`src/rtl/instr_fetch_pkg.sv`:
```
// rtl/instr_fetch_pkg.sv - fetch state encoding and instruction field layout
package instr_fetch_pkg;

  typedef enum logic [1:0] {
    IDLE    = 2'd0,
    WAIT    = 2'd1,
    DISCARD = 2'd2
  } fetchState_t;

  localparam int OPC_HI = 15;
  localparam int OPC_LO = 9;
  localparam int RA_HI  = 8;
  localparam int RA_LO  = 6;
  localparam int RB_HI  = 5;
  localparam int RB_LO  = 3;
  localparam int RC_HI  = 2;
  localparam int RC_LO  = 0;

  function automatic logic [6:0] opcodeOf(input logic [15:0] word);
    return word[OPC_HI:OPC_LO];
  endfunction

  function automatic logic [2:0] raOf(input logic [15:0] word);
    return word[RA_HI:RA_LO];
  endfunction

  function automatic logic [2:0] rbOf(input logic [15:0] word);
    return word[RB_HI:RB_LO];
  endfunction

  function automatic logic [2:0] rcOf(input logic [15:0] word);
    return word[RC_HI:RC_LO];
  endfunction

endpackage

```
`src/rtl/instr_fifo.sv`:
```
// rtl/instr_fifo.sv - small synchronous FIFO holding {word, address} pairs
module instr_fifo #(
  parameter int DEPTH = 2,
  parameter int WIDTH = 32
) (
  input  logic                       clock,
  input  logic                       reset,
  input  logic                       push,
  input  logic [WIDTH-1:0]           pushData,
  input  logic                       pop,
  input  logic                       flush,
  output logic [$clog2(DEPTH):0]     count,
  output logic [WIDTH-1:0]           head
);

  localparam int PTR_W = $clog2(DEPTH);
  localparam logic [PTR_W:0] FULL = (PTR_W + 1)'(DEPTH);

  logic [WIDTH-1:0] mem [DEPTH];
  logic [PTR_W-1:0] rdPtr;
  logic [PTR_W-1:0] wrPtr;
  logic             doPush;
  logic             doPop;

  assign doPush = push && (count != FULL);
  assign doPop  = pop && (count != '0);
  assign head   = mem[rdPtr];

  // Storage is cleared on reset so the head reads as zero out of reset.
  always_ff @(posedge clock or posedge reset) begin
    if (reset) begin
      rdPtr <= '0;
      wrPtr <= '0;
      count <= '0;
      for (int i = 0; i < DEPTH; i++) mem[i] <= '0;
    end else if (flush) begin
      rdPtr <= '0;
      wrPtr <= '0;
      count <= '0;
    end else begin
      if (doPush) begin
        mem[wrPtr] <= pushData;
        wrPtr      <= wrPtr + 1'b1;
      end
      if (doPop) rdPtr <= rdPtr + 1'b1;
      case ({doPush, doPop})
        2'b10:   count <= count + 1'b1;
        2'b01:   count <= count - 1'b1;
        default: count <= count;
      endcase
    end
  end

endmodule

```
`src/rtl/instr_fetch.sv`:
```
// rtl/instr_fetch.sv - fetch PC, memory read handshake and redirect handling
module instr_fetch
  import instr_fetch_pkg::*;
#(
  parameter int                ADDR_W   = 16,
  parameter int                DATA_W   = 16,
  parameter logic [ADDR_W-1:0] RESET_PC = '0,
  parameter int                DEPTH    = 2
) (
  input  logic              clock,
  input  logic              reset,
  output logic              mem_req,
  output logic [ADDR_W-1:0] mem_addr,
  input  logic              mem_ack,
  input  logic [DATA_W-1:0] mem_data,
  input  logic              jump,
  input  logic [ADDR_W-1:0] jump_addr,
  output logic              ir_valid,
  output logic [DATA_W-1:0] ir_word,
  output logic [ADDR_W-1:0] ir_pc,
  input  logic              ir_load
);

  localparam int PTR_W = $clog2(DEPTH);
  localparam logic [PTR_W:0] FULL = (PTR_W + 1)'(DEPTH);

  fetchState_t       state;
  fetchState_t       stateNext;
  logic [ADDR_W-1:0] fetchPc;
  logic [ADDR_W-1:0] fetchPcNext;
  logic              memReqNext;
  logic [ADDR_W-1:0] memAddrNext;
  logic              push;
  logic              pop;
  logic              flush;
  logic [PTR_W:0]    fifoCount;
  logic [DATA_W+ADDR_W-1:0] fifoHead;

  always_ff @(posedge clock or posedge reset) begin
    if (reset) begin
      state    <= IDLE;
      fetchPc  <= RESET_PC;
      mem_req  <= 1'b0;
      mem_addr <= RESET_PC;
    end else begin
      state    <= stateNext;
      fetchPc  <= fetchPcNext;
      mem_req  <= memReqNext;
      mem_addr <= memAddrNext;
    end
  end

  always_comb begin
    stateNext = state;
    case (state)
      IDLE:    if (!jump && fifoCount != FULL) stateNext = WAIT;
      WAIT:    if (mem_ack) stateNext = IDLE;
               else if (jump) stateNext = DISCARD;
      DISCARD: if (mem_ack) stateNext = IDLE;
      default: stateNext = IDLE;
    endcase
  end

  // A jump always flushes; in DISCARD the FIFO is already empty so only the PC moves.
  always_comb begin
    flush       = jump;
    push        = (state == WAIT) && mem_ack && !jump;
    pop         = ir_load && ir_valid && !jump;
    fetchPcNext = fetchPc;
    if (jump) fetchPcNext = jump_addr;
    else if (push) fetchPcNext = fetchPc + 1'b1;
    memReqNext  = (stateNext != IDLE);
    memAddrNext = (state == IDLE && stateNext == WAIT) ? fetchPc : mem_addr;
  end

  instr_fifo #(
    .DEPTH(DEPTH),
    .WIDTH(DATA_W + ADDR_W)
  ) fifo (
    .clock   (clock),
    .reset   (reset),
    .push    (push),
    .pushData({mem_data, mem_addr}),
    .pop     (pop),
    .flush   (flush),
    .count   (fifoCount),
    .head    (fifoHead)
  );

  assign ir_valid         = (fifoCount != '0);
  assign {ir_word, ir_pc} = fifoHead;

endmodule

```
`config.mk`:
```
export PLATFORM = ihp-sg13g2
export DESIGN_NAME = instr_fetch
export DESIGN_NICKNAME = d
export VERILOG_FILES = /design/src/rtl/instr_fetch_pkg.sv /design/src/rtl/instr_fifo.sv /design/src/rtl/instr_fetch.sv
export SDC_FILE = /design/constraint.sdc
export NUM_CORES = 1
export LEC_CHECK = 0
export BUFFER_PORTS_ARGS = -buffer_cell sg13g2_buf_1
export CORE_ASPECT_RATIO = 1.2
export CORE_MARGIN = 20
export CORE_UTILIZATION = 59
export DETAILED_ROUTE_END_ITERATION = 12
export GPL_TIMING_DRIVEN = 0
export PLACE_DENSITY_LB_ADDON = 0.08
export SLEW_MARGIN = 15
export SYNTH_ARGS = -nofsm -noshare
export SYNTH_HDL_FRONTEND = slang
export SYNTH_SLANG_ARGS = --single-unit
```
`constraint.sdc`:
```
create_clock -name clock -period 4.9 [get_ports clock]
set_clock_uncertainty 0.1 [all_clocks]
set_input_delay 0.49 -clock clock [delete_from_list [all_inputs] [get_ports clock]]
set_output_delay 0.49 -clock clock [all_outputs]
set_load 0.03 [all_outputs]
```
# Yosys cells after proc, flatten, opt, wreduce, memory -nomap -nowiden
# Cells that the tools add are included.
totals:
  ram_bits: 0
  wordCells: 63
  latch_bits: 0
  ff_bits: 103
  out_inout_bits: 50
  mem_bits_ro: 0
  memories: 0
  inputBits: 37
op_classes:
  bitwise: 3
  reduce_logical: 18
  n_div: 0
  multipliers: 0
  n_mux: 19
  shift: 0
  add_sub_neg: 5
  n_eq_ne: 6
  n_lt_le_gt_ge: 3
op_table:
  columns: ["operator", "count"]
  rows:
  - ["32-bit 2-to-1 mux", 4]
  - ["64-bit bitwise mux", 1]
  - ["32-bit demux with 1-bit select", 1]
  - ["16-bit 2-to-1 mux", 2]
  - ["16-bit by 1-bit adder with 16-bit output, second input constant", 1]
  - ["2-bit 2-to-1 mux", 5]
  - ["2-bit nonzero test", 5]
  - ["1-bit logical AND", 9]
  - ["2-bit by 1-bit equality test with 1-bit output, second input constant", 3]
  - ["2-bit case mux with 3 select lines", 1]
  - ["2-bit equality test, second input constant", 2]
  - ["2-bit >= comparator, second input constant", 2]
  - ["1-bit 2-to-1 mux", 4]
  - ["1-bit inverter with 2-bit output", 2]
  - ["2-bit case mux with 2 select lines", 1]
  - ["3-bit nonzero test", 1]
  - ["1-bit adder, second input constant", 2]
  - ["2-bit by 1-bit adder with 2-bit output, second input constant", 1]
  - ["2-bit logical NOT", 1]
  - ["2-bit by 1-bit less-than comparator with 1-bit output, second input constant", 1]
  - ["2-bit inequality test, second input constant", 1]
  - ["2-bit AND reduction", 1]
  - ["2-bit by 1-bit subtractor with 2-bit output, second input constant", 1]
  - ["1-bit logical NOT", 1]
  - ["1-bit inverter", 1]

# Depth between registers and ports, before layout
# Gate-level depths: netlist (run 1).
depth:
  ltp_word: 7
  ltp_mapped: 7
  depth_no_buf: 4

# Cells and area by module
# Synthesis (run 1) repeated with hierarchy kept, for this count alone.
hier_totals:
  cells_unflattened: 381
  hier_area_um2: 8596.6
modules_own_cells:
  columns: ["module", "seq_area_each_um2", "cells_each", "area_per_inst_um2", "instances"]
  rows:
  - ["instr_fifo", 3331.2, 199, 5461.3, 1]
  - ["instr_fetch", 1714.6, 182, 3135.2, 1]

# Worst setup path after synthesis (run 1)
# OpenSTA, ideal clock, no wires.
synth_timing:
  path_type: "input port to flip-flop"
  startpoint: "in mem_ack"
  endpoint: "reg fifo.mem[0] (netlist name)"
  t_required_ns: 4.677
  path_stages: 5
  n_path_buf: 2
  arrival_time_ns: 1.292
  path_slack_ns: 3.385
  setup_ns: 0.123
  cell_sequence: "nand3b_1 > buf_4 > nor4_2 > buf_8 > mux2_1"
synth_between:
  elab_chain_cells: 4
synth_rtl:
  columns: ["element", "line", "rtl"]
  rows:
  - ["start, declared", "instr_fetch.sv:14", "input logic mem_ack,"]
  - ["1-bit logical AND (2 in series)", "instr_fetch.sv:67", "push = (state == WAIT) && mem_ack && !jump;"]
  - ["1-bit logical AND", "instr_fifo.sv:25", "assign doPush = push && (count != FULL);"]
  - ["2-bit AND reduction (no source line)", null, null]
  - ["end signal, assigned by index", "instr_fifo.sv:42", "mem[wrPtr] <= pushData;"]
  - ["end, declared", "instr_fifo.sv:19", "logic [WIDTH-1:0] mem [DEPTH];"]
# Every way passes these cells.
# A chain may end at the register's enable or synchronous reset.

# Worst setup path in the final report (run 1)
layout_timing:
  startpoint: "reg fifo.rdPtr"
  endpoint: "out ir_word[10]"
layout_between:
  elab_chain_cells: 4
layout_rtl:
  columns: ["element", "line", "rtl"]
  rows:
  - ["start, declared", "instr_fifo.sv:20", "logic [PTR_W-1:0] rdPtr;"]
  - ["start signal, assigned", "instr_fifo.sv:45", "if (doPop) rdPtr <= rdPtr + 1'b1;"]
  - ["1-bit inverter with 2-bit output (implied by the code)", "instr_fifo.sv:27", "assign head = mem[rdPtr];"]
  - ["32-bit 2-to-1 mux (implied by the code) (3 in series)", "instr_fifo.sv:27", null]
  - ["end, declared", "instr_fetch.sv:19", "output logic [DATA_W-1:0] ir_word,"]
# Every way passes these cells. The select of a mux whose other input is x is not followed.

==> results of run 1 <==
[power by group]
| group | switching (uW) | internal, uW |
|---|---|---|
| combinational | 267 | 230 |
| clock | 199 | 252 |
| sequential | 88.3 | 1440 |
| total | 554 | 1920 |
[cells in the final DEF (no fill, tap or decap), drive strengths merged, types with 3 or more instances in the layout]
master,instances
a21oi,5
buf,163
dfrbpq,103
inv,17
mux2,115
nand2,20
nand2b,5
nand3,11
nand4,4
nor2,10
nor2b,7
nor3,9
nor4,7
o21ai,16
or2,3
or4,4
xnor2,8
xor2,4
[flip-flops by register name, summed over array words and instances (netlist names)]
register and cells:
fetchPc 16, fifo.count 2, fifo.mem 64, fifo.rdPtr 1, fifo.wrPtr 1, mem_addr 16, mem_req 1, state 2
[metrics by stage]
| stage | worst slack (ns) | hold slack (ns) | total power, uW | instances | util, % |
|---|---|---|---|---|---|
| floorplan | 2.330 | 0.1986 | 1887 | 375 | - |
| global placement | 1.717 | 0.2077 | 2023 | 460 | 65.83 |
| detailed placement | 2.787 | 0.2096 | 2042 | 494 | 67.57 |
| CTS | 2.830 | 0.1989 | 2497 | 520 | 70.68 |
| global route | 2.767 | 0.1995 | 2571 | 520 | 70.68 |
| finish | 2.870 | 0.2147 | 2472 | 520 | 70.68 |
[cell families after synthesis]
logic type	Yosys count
mux	115
xor+xnor	12
buf+inv	35
compound gates	24
flops	103
simple gates	86
[worst paths after layout]
check	slack (ns)	endpoint	from	cells past startpoint
worst max-delay path	2.87	ir_word[10]	fifo.rdPtr	5
worst min-delay path	0.21	fetchPc[1]	jump_addr[1]	3
worst max register to register	3.15	fifo.mem[33]	state[1]	7
worst min register to register	0.22	fifo.mem[32]	fifo.mem[32]	1
max in group asynchronous	3.78	mem_addr[2]	reset	5
min in group asynchronous	0.47	fetchPc[15]	reset	3
[critical path: stages (launching register included)]
cell and delay (ns):
dfrbpq_1 0.17, buf_1 0.16, buf_1 0.17, buf_1 0.25, mux2_1 0.21, buf_1 0.15
[final cells by class]
cell class              instances  area, sq um  area share (%)
plain buffers                  27        339.3           3.383
clock buffers                  17        391.9           3.908
clock inverters                 9        48.99          0.4885
inverters                       8        43.55          0.4342
multi-input cells             237         3295           32.86
flip-flops and latches        103         5046           50.32
repair buffers                119        863.7           8.612
[per-layer routing]
layer,GRT usage (%),up-vias,share of wire [%]
Metal5,0,-,0.14
Metal2,20.57,1490,55
Metal1,-,1699,-
Metal3,12.15,58,42
Metal4,0.1018,2,2.4
==> run metrics, run 1 <==
outcome=finished, violations left; failing checks=max-fanout violations; post-synth top area share=57.84%; P_leak=0.3285 uW; Mapped Area=slightly below 9000 sq um; hold crit path type=in -> reg; ys flop type=dfrbpq_1; mux contribution to synthesized area=a little under a quarter; largest family of logic cells by synthesized area=multiplexers; relative slew slack=between 80 and 90%; H-tree Lvls=4; Routed Antenna Nets=0; dpl cell area=9587 sq um; Fin. Hold Viols=0; routed len/inst=29.29 um; setup bufs post-CTS=0; Area contributors post-synth=dfrbpq_1 58%, mux2_1 24%, buf_8 2.2%; grt total ovfl=0; HPWL Detailed=11730 um; Die W=151 um; Worst-path clk slew=0.04 ns; tapcells inserted=0; initial core utilization=61.48%; max_cap viols=0; Buffers on Ports=between 80 and 90; die area=26150 sq um; CP arrival=1.44 ns; worst slew pin tran=0.4851 ns; WL Metal2=roughly 8400 um; CTS tree=built; overall routing resource usage=under 10%; Worst-Skew Late Latency=0.33 ns; Clock Root Buffer=buf_4; syn_area_per_cell=23.26 sq um; core box area=14190 sq um; routability-driven placement congestion ratio=about 0.50; Ant. Diodes=0; final instance area=10030 sq um; layout net count=550; setup TNS=0 ns; pin count of the biggest net entering global routing=17; fmax=between 400 and 500 MHz; PD cells=246.5 nW/um^2; #FFs+latches synth=~100; drt via density=6.248; CTS max path bufs=2; Ys Warns=1; first-pass GRT wire length=23640 um; Final Max Slew Viols=0; Die H=173.2 um; cell taking the most area after synthesis=dfrbpq_1; Metal4 WL=361 um; Syn-to-layout area delta=14.95%; Post-Route WL=15230 um; Crit Path Max Fanout=8; clock sink count=103; TritonCTS buffer count=17; post-synthesis compound-gate area fraction=2.599%; CTS Hold Bufs=0; top-count cell post-synth=mux2_1; CP startpoint kind=flop; library cells used by synthesis=28; share of layout cells above drive strength 1=just under 6%; Gate Count Post-Synth=375; Metal3 wire len=6470 um; TritonRoute pass-1 iters=4; starting DRC count in detailed routing=155; pins over their fanout limit=1; RSZ-0062 raised after global routing=no; WS Path Type=reg -> out; # rows=34; Tmin final=2.030 ns; DRC violations left=0; via count=approximately 3200; Final Cycle Share=41.42%; vias in the first global route=3451; initial antenna violation count=0; post-synthesis simple-gate area fraction=9.255%; final setup vio count=0; PostCTS Resize Cnt=0; FILL cells=between 600 and 700; CP Data Required Time=4.31 ns; sequential area share after synthesis=57.84%; fraction of synthesized cell area in xor and xnor cells=1.997%; I/O pins=87; maximum vdd drop=3714 uV; Critical Path Sink Type=primary output; Synth top cells by count=115 x mux2_1, 103 x dfrbpq_1, 20 x nand2_1; syn nets=412
Note: power is estimated with default switching activity, not from simulation.
==> run 2: changes to the inputs <==
Settings changed: CORE_UTILIZATION 59 to 56.
Clock period 4.9 ns to 2.1 ns, I/O delays scaled along.
==> run 2 against run 1 <==
The run still ends with max-fanout violations unresolved. Clock-buffer cell count unchanged. Register-to-register slack got worse by 2.8 ns. Largest cell class unchanged. Highest routed layer is now Metal4. First-iteration DRC count increased by 18%. Core utilization decreased by 0.72 points. Final area increased by 5.0%. Wire length increased by 3.3%. Worst setup slack got worse by 2.6 ns.
==> run metrics, run 2 (same netlist as run 1, synthesis figures left out) <==
Slowest cell on crit path=nor4_2; PD cells=551.3 nW/um^2; final setup vio count=0; DP Worst Slack=0.2798 ns; clock sink count=slightly above 100; R2R Setup Slk=about 0.37 ns; max FFs per register=64; drt via density=6.040; outcome=finished, violations left; vias in the first global route=around 3600; Critical Path Sink Type=flop; starting DRC count in detailed routing=183; initial antenna violation count=0; CP startpoint kind=primary input; Storage cell area=5046 sq um; first-pass GRT wire length=24420 um; failing checks=max-fanout violations; initial core utilization=just under 60%; Buffers on Ports=85; crit path cell chain=dlygate4sd3_1 -> buf_1 -> nand3b_1 -> buf_4 -> nor4_2 -> buf_8 -> buf_1 -> mux2_1; CP arrival=1.92 ns; overall routing resource usage=7.957%; Ant. Diodes=0; routed len/inst=28.60 um; r2r startpoint=state[1]; Worst-path clk slew=0.04 ns; worst setup margin=0.2947 ns; P_leak=0.3642 uW; Die W=153.9 um; Syn-to-layout area delta=20.70%; PostCTS Resize Cnt=0; Die H=about 180 um; CTS tree=built; FF-to-FF path depth=7; commonest non-fill, non-tap cell in the layout=buf_1; CP Data Required Time=2.21 ns; fmax=553.9 MHz; DRC violations left=0; Min Hold Slack=between 0.015 and 0.02 ns; routability-driven placement congestion ratio=0.5089; multi-input logic area=3295 sq um; share of layout cells above drive strength 1=about 5.8%; Routed Antenna Nets=0; core box area=between 15000 and 20000 sq um; CP Capture Point=fifo.mem[48]; CP bufs+invs=5; maximum vdd drop=7810 uV; Fin. Hold Viols=0; tapcells inserted=0; max_cap viols=0; CP top delay family=buffers and inverters; pin count of the biggest net entering global routing=17; critical register-to-register path endpoint=fifo.mem[48]; FILL cells=around 630; Worst-Skew Late Latency=0.33 ns; leading registers by flop count=fifo.mem (64), fetchPc (16), mem_addr (16); relative slew slack=around four fifths; # rows=35; CTS max path bufs=2; pins over their fanout limit=1; worst slew pin tran=0.4657 ns; Clock Root Buffer=buf_4; most frequent cells in the layout=133 x buf_1, 115 x mux2_1, 103 x dfrbpq_1; RSZ-0062 raised after global routing=no; H-tree Lvls=4; TritonCTS buffer count=17; grt total ovfl=0; WS Path Type=in -> reg; die area=27200 sq um; Most flops, register=fifo.mem; Power, Total=5805 uW; Crit Path Max Fanout=8; critical path depth=8; Final Cycle Share=85.97%; Tmin final=1.805 ns; hold crit path type=in -> reg; via count=3322; setup TNS=0 ns; layout net count=580; Post-Route WL=15730 um; largest incremental delay on the critical path=0.40 ns; Final Max Slew Viols=0; I/O pins=just under 90; TritonRoute pass-1 iters=4; Worst path most repeated cell=buf_1; HPWL Detailed=around 12000 um; Worst Setup SP=mem_ack
run 2: where the power goes:
part / internal, uW / total [uW] / switching (uW)
Combinational: 567 / 1190 / 624
Clock: 587 / 1060 / 468
Sequential: 3350 / 3560 / 208
Total: 4500 / 5810 / 1300
run 2: cell type report:
class / count / area share (%)
plain buffers: 27 / 3.222
clock buffers: 17 / 3.722
clock inverters: 9 / 0.4653
inverters: 8 / 0.4308
multi-input cells: 237 / 31.29
flip-flops and latches: 103 / 47.92
repair buffers: 149 / 12.94
run 2: worst min-delay path by stage:
stage | start | end | slack, ns | cells after the start
2_1_floorplan | mem_ack | state[1] | 0.17 | 1
3_3_place_gp | fifo.mem[38] | fifo.mem[38] | 0.21 | 1
3_5_place_dp | fifo.mem[35] | fifo.mem[35] | 0.21 | 1
4_1_cts | jump_addr[14] | fetchPc[14] | 0.01 | 3
5_1_grt | jump_addr[12] | fetchPc[12] | 0.02 | 3
6_report | jump_addr[12] | fetchPc[12] | 0.02 | 3
run 2: layer usage:
metal   global-route usage, %  wire [um]  vias up
Metal2                  21.64       9134     1517
Metal5                      0          0        -
Metal4                      0        274        0
Metal1                      -          -     1754
Metal3                  11.47       6320       51
run 2: repair_timing:
item                      CTS  global route
hold endpoints to repair   46             1
hold buffers               30             1
setup buffers               0             0
run 2: worst min-delay path, cell delays in order:
cell and delay, ns:
buf_1 0.05, a22oi_1 0.07, nand3_1 0.05
run 2: per-stage QoR:
| step | cell area (sq um) | utilization, % | std cells |
|---|---|---|---|
| 6_report | 10530 | 69.96 | 550 |
| 5_1_grt | 10530 | 69.96 | 550 |
| 4_1_cts | 10510 | 69.85 | 549 |
| 3_5_place_dp | 9582 | 63.66 | 493 |
| 3_3_place_gp | 9342 | 62.07 | 460 |
| 2_1_floorplan | 8725 | - | 375 |
==> run 3: changes to the inputs <==
Settings changed: ABC_AREA set to 1.
Clock period 2.1 ns to 1.8 ns, I/O delays scaled along.
==> run 3 against run 2 <==
The flow still finishes with violations (max-fanout violations). Clock power is 17% higher. Highest routed layer is now Metal5. Core utilization is 3.5 points higher. Clock-buffer cell count did not move. Final area is 0.26% higher. Flip-flop and latch count is the same. Critical path depth decreased by 3.
==> run metrics, run 3 <==
outcome=finished, violations left; failing checks=max-fanout violations; leading registers by flop count=fifo.mem (64), fetchPc (16), mem_addr (16); Min Hold Slack=0.02270 ns; CP startpoint kind=flop; first-pass GRT wire length=26340 um; Die H=175.0 um; FF-to-FF path depth=14; library cells used by synthesis=25; P_leak=0.3073 uW; Mapped Area=8499 sq um; pin count of the biggest net entering global routing=17; WL Metal2=roughly 9600 um; Clock Root Buffer=buf_4; Ys Warns=1; Metal3 wire len=between 6000 and 7000 um; sequential area share after synthesis=between 50% and 60%; syn nets=approximately 530; vias in the first global route=between 3000 and 4000; Hold Path Cell Cnt=4; Post-Route WL=17070 um; Gate Count Post-Synth=489; Synth top cells by count=106 x nand2_1, 103 x dfrbpq_1, 87 x o21ai_1; Metal4 WL=723 um; fmax=around 600 MHz; TritonRoute pass-1 iters=4; top-count cell post-synth=nand2_1; Tmin final=1.679 ns; clock sink count=103; overall routing resource usage=8.815%; routed len/inst=24.99 um; Buffers on Ports=86; Final Cycle Share=between 90% and 100%; # rows=34; pins over their fanout limit=1; initial core utilization=59.13%; hold crit path type=in -> reg; cell taking the most area after synthesis=dfrbpq_1; DP Worst Slack=-0.4256 ns; layout net count=713; max FFs per register=64; #FFs+latches synth=103; grt total ovfl=0; core box area=14370 sq um; FILL cells=641; Worst-Skew Late Latency=around 0.35 ns; PD cells=roughly 750 nW/um^2; Fin. Hold Viols=0; Worst-path clk slew=approximately 0.040 ns; setup TNS=0 ns; worst slew pin tran=between 0.2 and 0.3 ns; worst setup margin=0.1208 ns; Ant. Diodes=0; drt via density=5.805; CTS tree=built; RSZ-0062 raised after global routing=no; most frequent cells in the layout=128 x buf_1, 105 x nand2_1, 103 x dfrbpq_1; die area=26670 sq um; final setup vio count=0; ys flop type=dfrbpq_1; Critical Path Sink Type=primary output; Area contributors post-synth=dfrbpq_1 59%, o21ai_1 9.3%, nand2_1 9.1%; Syn-to-layout area delta=24.21%; CP Data Required Time=about 1.5 ns; share of layout cells above drive strength 1=9.370%; tapcells inserted=0; Final Core Density=73.44%; Crit Path Max Fanout=8; starting DRC count in detailed routing=179; Most flops, register=fifo.mem; HPWL Detailed=13210 um; CTS max path bufs=2; WS Path Type=reg -> out; initial antenna violation count=0; Final Max Slew Viols=0; routability-driven placement congestion ratio=approximately 0.54; via count=approximately 4000; I/O pins=87; syn_area_per_cell=between 15 and 20 sq um; relative slew slack=89.92%; post-synth top area share=59.37%; TritonCTS buffer count=17; maximum vdd drop=9022 uV; CP arrival=1.40 ns; DRC violations left=0; Routed Antenna Nets=0; Die W=152.5 um; max_cap viols=0; commonest non-fill, non-tap cell in the layout=buf_1; H-tree Lvls=4
## run 3: worst max-delay path, cell delays in order (launching register included)
cell and delay, ns:
dfrbpq_1 0.17, buf_1 0.17, buf_1 0.18, buf_2 0.18, mux2_1 0.20, buf_1 0.15
## run 3: cell families (layout without fill, tap and decap cells)
group	count (synthesis)	count (layout)	share of synthesized area [%]
and+or+nand+nor	156	156	14.52
AOI/OAI and AO/OA	106	106	11.57
DFF	103	103	59.37
buffers and inverters	86	280	6.683
muxes	32	32	6.832
xor gates and xnor gates	6	6	1.025
## run 3: worst paths after layout
path	startpoint	to	slack, ns
worst min-delay path	mem_ack	state[1]	0.02
min in group asynchronous	reset	mem_addr[10]	0.10
max in group asynchronous	reset	mem_addr[6]	0.96
worst max register to register	state[0]	fifo.mem[53]	0.13
worst max-delay path	fifo.rdPtr	ir_pc[0]	0.12
worst min register to register	fifo.mem[38]	fifo.mem[38]	0.19
## run 3: where the power goes
group,internal [uW],total [uW],switching [uW]
Sequential,4230,4520,292
Clock,687,1240,556
Combinational,801,2150,1350
## run 3: through the flow
step / cells / cell area (sq um) / power, uW
2_1_floorplan: 489 / 8500 / 5977
3_3_place_gp: 575 / 9125 / 6541
3_5_place_dp: 618 / 9437 / 6661
4_1_cts: 678 / 10470 / 7952
5_1_grt: 683 / 10560 / 8289
6_report: 683 / 10560 / 7919
## run 3: cell type report
| cell class | count | area (sq um) | share of cell area [%] |
|---|---|---|---|
| Buffer | 26 | 235.9 | 2.234 |
| Clock buffer | 17 | 391.9 | 3.713 |
| Clock inverter | 9 | 48.99 | 0.4641 |
| Inverter | 60 | 333.9 | 3.163 |
| Multi-Input combinational cell | 300 | 2896 | 27.43 |
| Sequential cell | 103 | 5046 | 47.80 |
| Timing Repair Buffer | 168 | 1604 | 15.19 |
## run 3: what timing repair did
action / 4_1_cts / 5_1_grt
pin swaps: 0 / 3
hold endpoints to repair: 49 / 0
setup buffers: 1 / 5
hold buffers: 33 / 0
resized for setup: 14 / 14
setup endpoints to repair: 63 / 80
## run 3: per-layer routing
| metal | vias to the layer above | part of all wire, % | global-route usage (%) |
|---|---|---|---|
| Metal4 | 2 | 4.2 | 0.1373 |
| Metal3 | 116 | 40 | 12.05 |
| Metal2 | 1784 | 56 | 24.65 |
| Metal5 | - | 0.041 | 0 |
| Metal1 | 2063 | - | - |
